**src/rtl/add_round_key_unit_if.sv**
```systemverilog
// Handshake and key-write bundle for add_round_key_unit; slave = the unit, master = its driver.
// Signal names and bit ordering ([0:DATA_W-1], byte 0 = bits 0:7) match the unit's datapath.
interface add_round_key_unit_if #(
    parameter int NUM_KEYS = 11,
    parameter int DATA_W   = 128,
    parameter int IDX_W    = $clog2(NUM_KEYS)
);
    logic               key_we;
    logic [IDX_W-1:0]   key_waddr;
    logic [0:DATA_W-1]  key_wdata;

    logic               in_valid;
    logic               in_ready;
    logic [IDX_W-1:0]   in_round;
    logic [0:DATA_W-1]  in_data;

    logic               out_valid;
    logic               out_ready;
    logic [IDX_W-1:0]   out_round;
    logic [0:DATA_W-1]  out_data;

    logic               key_err;

    modport master (
        output key_we, key_waddr, key_wdata,
        output in_valid, in_round, in_data,
        output out_ready,
        input  in_ready, out_valid, out_round, out_data, key_err
    );

    modport slave (
        input  key_we, key_waddr, key_wdata,
        input  in_valid, in_round, in_data,
        input  out_ready,
        output in_ready, out_valid, out_round, out_data, key_err
    );
endinterface

```
**src/rtl/add_round_key_unit.sv**
```systemverilog
// AES AddRoundKey stage with an 11-slot round-key store; optional zeroize port under ARK_ZEROIZE_EN.
// Latency: 1 cycle from input accept to out_valid.
// Backpressure: output register plus 1-entry skid; in_ready is the registered "skid empty" flag.
module add_round_key_unit #(
    parameter int NUM_KEYS = 11,
    parameter int DATA_W   = 128
) (
    input  logic clk,
    input  logic n_rst,
`ifdef ARK_ZEROIZE_EN
    input  logic zeroize,
`endif
    add_round_key_unit_if.slave bus
);
    localparam int IDX_W = $clog2(NUM_KEYS);

    logic [0:DATA_W-1]  key_mem_q [NUM_KEYS];
    logic [0:DATA_W-1]  key_mem_d [NUM_KEYS];
    logic [NUM_KEYS-1:0] written_q, written_d;

    logic               out_valid_q, out_valid_d;
    logic [0:DATA_W-1]  out_data_q,  out_data_d;
    logic [IDX_W-1:0]   out_round_q, out_round_d;

    logic               skid_valid_q, skid_valid_d;
    logic [0:DATA_W-1]  skid_data_q,  skid_data_d;
    logic [IDX_W-1:0]   skid_round_q, skid_round_d;

    logic               key_err_q, key_err_d;

    logic               accept;
    logic               slot_written;
    logic               bypass;
    logic               lookup_err;
    logic [0:DATA_W-1]  key_sel;
    logic [0:DATA_W-1]  key_use;
    logic [0:DATA_W-1]  result;

    assign bus.in_ready  = !skid_valid_q;
    assign bus.out_valid = out_valid_q;
    assign bus.out_data  = out_data_q;
    assign bus.out_round = out_round_q;
    assign bus.key_err   = key_err_q;

`ifdef ARK_ZEROIZE_EN
    assign accept = bus.in_valid && !skid_valid_q && !zeroize;
`else
    assign accept = bus.in_valid && !skid_valid_q;
`endif

    // Key lookup; an out-of-range round matches no slot, so it XORs with zero and flags an error.
    always_comb begin
        key_sel      = '0;
        slot_written = 1'b0;
        for (int i = 0; i < NUM_KEYS; i++) begin
            if (bus.in_round == IDX_W'(i)) begin
                key_sel      = key_mem_q[i];
                slot_written = written_q[i];
            end
        end
        bypass     = bus.key_we && (bus.key_waddr == bus.in_round) &&
                     (int'(bus.key_waddr) < NUM_KEYS);
        key_use    = bypass ? bus.key_wdata : (slot_written ? key_sel : '0);
        lookup_err = !(bypass || slot_written);
        result     = bus.in_data ^ key_use;
    end

    always_comb begin
        key_mem_d = key_mem_q;
        written_d = written_q;
        for (int i = 0; i < NUM_KEYS; i++) begin
            if (bus.key_we && (bus.key_waddr == IDX_W'(i))) begin
                key_mem_d[i] = bus.key_wdata;
                written_d[i] = 1'b1;
            end
        end

        key_err_d = key_err_q | (accept && lookup_err);

        out_valid_d  = out_valid_q;
        out_data_d   = out_data_q;
        out_round_d  = out_round_q;
        skid_valid_d = skid_valid_q;
        skid_data_d  = skid_data_q;
        skid_round_d = skid_round_q;

        if (!out_valid_q || bus.out_ready) begin
            // Output slot frees up: a parked skid entry always goes first.
            if (skid_valid_q) begin
                out_valid_d  = 1'b1;
                out_data_d   = skid_data_q;
                out_round_d  = skid_round_q;
                skid_valid_d = 1'b0;
            end else if (accept) begin
                out_valid_d = 1'b1;
                out_data_d  = result;
                out_round_d = bus.in_round;
            end else begin
                out_valid_d = 1'b0;
            end
        end else if (accept) begin
            skid_valid_d = 1'b1;
            skid_data_d  = result;
            skid_round_d = bus.in_round;
        end

`ifdef ARK_ZEROIZE_EN
        if (zeroize) begin
            for (int i = 0; i < NUM_KEYS; i++) key_mem_d[i] = '0;
            written_d    = '0;
            out_valid_d  = 1'b0;
            out_data_d   = '0;
            skid_valid_d = 1'b0;
            skid_data_d  = '0;
        end
`endif
    end

    always_ff @(posedge clk or negedge n_rst) begin
        if (!n_rst) begin
            key_mem_q    <= '{default: '0};
            written_q    <= '0;
            out_valid_q  <= 1'b0;
            out_data_q   <= '0;
            out_round_q  <= '0;
            skid_valid_q <= 1'b0;
            skid_data_q  <= '0;
            skid_round_q <= '0;
            key_err_q    <= 1'b0;
        end else begin
            key_mem_q    <= key_mem_d;
            written_q    <= written_d;
            out_valid_q  <= out_valid_d;
            out_data_q   <= out_data_d;
            out_round_q  <= out_round_d;
            skid_valid_q <= skid_valid_d;
            skid_data_q  <= skid_data_d;
            skid_round_q <= skid_round_d;
            key_err_q    <= key_err_d;
        end
    end
endmodule

```
**src/flat_wrapper.sv**
```systemverilog
// flat-port wrapper written by rule: the top's interface ports become plain ports
module add_round_key_unit_flat 
#(
    parameter int NUM_KEYS = 11,
    parameter int DATA_W   = 128
)
  (clk, n_rst, bus_key_we, bus_key_waddr, bus_key_wdata, bus_in_valid, bus_in_round, bus_in_data, bus_out_ready, bus_in_ready, bus_out_valid, bus_out_round, bus_out_data, bus_key_err);
  add_round_key_unit_if #(.NUM_KEYS(NUM_KEYS), .DATA_W(DATA_W)) bus_i ();
  input  logic clk;
  input  logic n_rst;
  input wire logic [$bits(bus_i.key_we)-1:0] bus_key_we;
  input wire logic [$bits(bus_i.key_waddr)-1:0] bus_key_waddr;
  input wire logic [$bits(bus_i.key_wdata)-1:0] bus_key_wdata;
  input wire logic [$bits(bus_i.in_valid)-1:0] bus_in_valid;
  input wire logic [$bits(bus_i.in_round)-1:0] bus_in_round;
  input wire logic [$bits(bus_i.in_data)-1:0] bus_in_data;
  input wire logic [$bits(bus_i.out_ready)-1:0] bus_out_ready;
  output wire logic [$bits(bus_i.in_ready)-1:0] bus_in_ready;
  output wire logic [$bits(bus_i.out_valid)-1:0] bus_out_valid;
  output wire logic [$bits(bus_i.out_round)-1:0] bus_out_round;
  output wire logic [$bits(bus_i.out_data)-1:0] bus_out_data;
  output wire logic [$bits(bus_i.key_err)-1:0] bus_key_err;
  assign bus_i.key_we = bus_key_we;
  assign bus_i.key_waddr = bus_key_waddr;
  assign bus_i.key_wdata = bus_key_wdata;
  assign bus_i.in_valid = bus_in_valid;
  assign bus_i.in_round = bus_in_round;
  assign bus_i.in_data = bus_in_data;
  assign bus_i.out_ready = bus_out_ready;
  assign bus_in_ready = bus_i.in_ready;
  assign bus_out_valid = bus_i.out_valid;
  assign bus_out_round = bus_i.out_round;
  assign bus_out_data = bus_i.out_data;
  assign bus_key_err = bus_i.key_err;
  add_round_key_unit #(.NUM_KEYS(NUM_KEYS), .DATA_W(DATA_W)) u_core (.clk(clk), .n_rst(n_rst), .bus(bus_i));
endmodule
```
**config.mk**
```make
export PLATFORM = asap7
export DESIGN_NAME = add_round_key_unit_flat
export DESIGN_NICKNAME = d
export VERILOG_FILES = /design/src/rtl/add_round_key_unit_if.sv /design/src/rtl/add_round_key_unit.sv /design/src/flat_wrapper.sv
export SDC_FILE = /design/constraint.sdc
export NUM_CORES = 2
export LEC_CHECK = 0
export ABC_AREA = 1
export BUFFER_PORTS_ARGS = -buffer_cell BUFx2_ASAP7_75t_R
export CAP_MARGIN = 20
export CORE_UTILIZATION = 55
export CORNER = BC
export DETAILED_ROUTE_END_ITERATION = 10
export HOLD_SLACK_MARGIN = 2.0
export PLACE_DENSITY = 0.81
export SYNTH_ARGS = -nofsm -noshare
export SYNTH_HDL_FRONTEND = slang
export SYNTH_SLANG_ARGS = --single-unit
```
**constraint.sdc**
```tcl
# times in ps, capacitances in fF
create_clock -name clk -period 610 [get_ports clk]
set_input_delay 61 -clock clk [delete_from_list [all_inputs] [get_ports clk]]
set_output_delay 61 -clock clk [all_outputs]
set_load 5 [all_outputs]
```
==> impl_metrics.csv <==
group,metric,value,unit
clock_network,clk_path_buf_depth,3,
hold_path,holdPathStages,5,
synth,yosys-top-cells-count,"1977 x NAND2x1, 1686 x DFFASRHQNx1, 1324 x OA21x2, 1133 x NOR2x1, 1070 x INVx1",
clock_network,cts_buffers,88,
setup_path,worstSetupPathType,"in -> reg",
synth,synth.distinct_cells,28,
floorplanning,die_width,52.8,um
finish,diodes,0,
global_route,grt_max_degree,129,
placement,routabilityCongestion,0.597,
drt,viasPerCell,7.76,
timing,tns,0,ps
timing,worst_pin_slew,436,ps
clock_network,cts.htree.levels,3,
drt,final_antenna_net_count,0,
timing,rsz0062_at_grt,"no",
flow_run,cap_violations,0,
global_route,grt-ovfl-total,0,
timing,skew,11.1,ps
timing,final.setup.worst_slack,136,ps
floorplanning,rows,187,
floorplanning,fp.dieArea,0.00279,mm2
setup_path,path_max_fanout,63,
setup_path,startpoint,"bus_in_round[2]",
synth,yosysSeqAreaShare,0.450,
drt,wl_per_cell,2.69,um
global_route,grt_pass1_vias,93232,
placement,hpwl,22000,um
hold_path,hold_path.class,"in -> reg",
floorplanning,initial_utilization,0.554,
drt,routed_wl,35300,um
synth,synth_top_area_frac,0.450,
clock_network,cts-root-buf,"BUFx16f",
timing,final-max-slew-violation-count,69,
synth,synthCells,10306,
clock_network,clk_pin_slew_worst_paths,21,ps
setup_path,reg2reg_depth,4,
finish,drive_above_1_share,0.240,
timing,slew_headroom,-0.362,
synth,async_flop_share,1.00,
synth,yosys_warnings,1,
synth,synth_top_cell_by_area,"DFFASRHQNx1",
synth,ys_ff_latch,1686,
timing,fin_crit_sh,0.778,
drt,drtPass1Iterations,6,
clock_network,cts.sinks,1686,
placement,pre_cts_slack,123,ps
pwr,leakagePower,0.820,uW
setup_path,crit_required,676,ps
setup_path,critPathCaptureType,"register",
timing,max_freq,2110,MHz
synth,synth_area,0.00142,mm2
pwr,ir_worst_vdd,3.95,mV
synth,synth-main-ff-cell,"DFFASRHQNx1",
timing,finalHoldViolations,0,
floorplanning,io_pins,404,
timing,layout_min_cycle_time,474,ps
global_route,grt_usage,0.150,
clock_network,cts_setup_buffers,0,
hold_path,hp-start,"bus_in_data[71]",
global_route,grt_pass1_wl,53300,um
pwr,powerDensity,8220,mW/mm2
finish,synthToLayoutAreaGrowth,12.4,%
setup_path,worst_ep_arrival_time,540,ps
drt,drc_errors,0,
finish,fin_nets,12766,
floorplanning,coreArea,0.00256,mm2
drt,vias,101878,
drt,drt_iter0_drc,2013,
synth,syn_area_per_cell,0.138,um2
clock_network,cts_tree,"built",
placement,place.port_buffers,403,
setup_path,critical_path.startpoint_type,"input port",
status,failed_checks,"slew limit",
placement,postPlaceCellArea,0.00150,mm2
status,outcome,"complete, but fails checks",
setup_path,timing.rr.start,"u_core.skid_valid_q$_DFFE_PN0P_",
finish,final_area,0.00159,mm2
synth,yosysMostFrequentCell,"NAND2x1",
timing,setup_viol,0,
floorplanning,die_h,52.8,um
clock_network,clk_latency,86,ps
synth,synth.area.top_cells,"DFFASRHQNx1 45%, NAND2x1 12%, OA21x2 9.5%",
==> routing by layer <==
metal	track usage	routed length, um	vias up
M1	-	-	35517
M2	0.345	10600	56975
M3	0.324	18200	8682
M4	0.0366	5490	686
M5	0.0266	957	14
M6	0.0000884	11	4
M7	0.000692	19	-
==> logic make-up (layout without fill, tap and decap cells) <==
family                    Yosys count  after routing  share of synthesized area
xor gates and xnor gates            1              1                   0.000113
buffers and inverters            1833           2408                     0.0732
other                               1           1686                  0.0000308
DFF                              1686           1686                      0.450
AOI/OAI and AO/OA                3050           3050                      0.234
and+or+nand+nor                  3735           3735                      0.242
==> what timing repair did <==
| action | 4_1_cts | 5_1_grt |
|---|---|---|
| hold buffers | 613 | 0 |
| setup endpoints to repair | 0 | 0 |
| endpoints found under the hold margin | 1488 | 0 |
| resized for setup | 0 | 0 |
==> final cells by class <==
class	instances	area, um2
inverter	1071	47.0
sequential	1686	639
multi-input combinational	6786	677
clock buffer	121	43.5
tap	563	16.4
clock inverter	38	4.24
tie	1686	73.7
fill	12346	968
timing repair buffer	1178	93.5
==> metrics by stage <==
stage / power, uW / hold slack [ps] / cells / utilization
6_report: 13100 / 11.4 / 13129 / 0.622
5_1_grt: 13400 / 9.79 / 13129 / 0.622
4_1_cts: 13100 / 2.00 / 13126 / 0.622
3_5_place_dp: 9300 / 37.0 / 12354 / 0.586
3_3_place_gp: 9230 / 37.3 / 12353 / 0.586
2_1_floorplan: 8710 / 36.0 / 11991 / -
==> path summary, 6_finish.rpt <==
kind / endpoint / slack, ps
worst max-delay path: u_core.bus.out_data[117]$_DFFE_PN0P_ / 136
worst min-delay path: u_core.bus.out_data[56]$_DFFE_PN0P_ / 11
worst max register to register: u_core.bus.out_data[88]$_DFFE_PN0P_ / 203
worst min register to register: u_core.written_q[3]$_DFFE_PN0P_ / 38
max in group asynchronous: u_core.skid_data_q[110]$_DFFE_PN0P_ / 436
min in group asynchronous: u_core.key_mem_q[735]$_DFFE_PN0P_ / 28
==> placed cells by master, fill, tap and decap left out <==
cell type and instances:
AND2x2 262, AND2x4 1, AND3x1 3, AO21x1 416
AOI21x1 521, AOI22x1 39, BUFx12 15, BUFx16f 12
BUFx2 1023, BUFx24 80, BUFx3 83, BUFx6f 76
BUFx8 10, CKINVDCx6p67 2, CKINVDCx8 1, DFFASRHQNx1 1686
INVx1 1062, INVx2 4, INVx3 17, INVx4 12
INVx5 7, INVx8 4, NAND2x1 1959, NAND2x2 21
NAND3x1 156, NOR2x1 1132, NOR2x2 6, NOR3x1 72
OA21x2 1324, OA22x2 57, OAI21x1 524, OAI22x1 169
OR3x1 122, OR4x1 1, TIEHIx1 1686, XNOR2x2 1
==> power by group <==
| group | internal [uW] | switching [uW] | total [uW] |
|---|---|---|---|
| Combinational | 1720 | 1910 | 3630 |
| Clock | 2180 | 1560 | 3730 |
| Sequential | 5030 | 713 | 5750 |
==> state kept, by name (all words and copies together) (netlist names), 4 cells and up <==
signal	count
u_core.skid_data_q	128
u_core.skid_round_q	4
u_core.key_mem_q	1408
u_core.bus.out_data	128
u_core.written_q	11
u_core.bus.out_round	4
==> critical path: stages <==
cell and delay [ps]:
BUFx2 10, BUFx2 21, NOR2x2 72, NAND2x2 28
BUFx3 43, BUFx6f 37, NOR2x1 28, NOR2x1 14
NAND2x1 12, NOR2x1 10, NAND2x1 9, AOI21x1 11
OAI21x1 10, NAND2x1 16, BUFx2 17, AOI21x1 8
OAI21x1 14
Power figures use the tool's default switching activity.
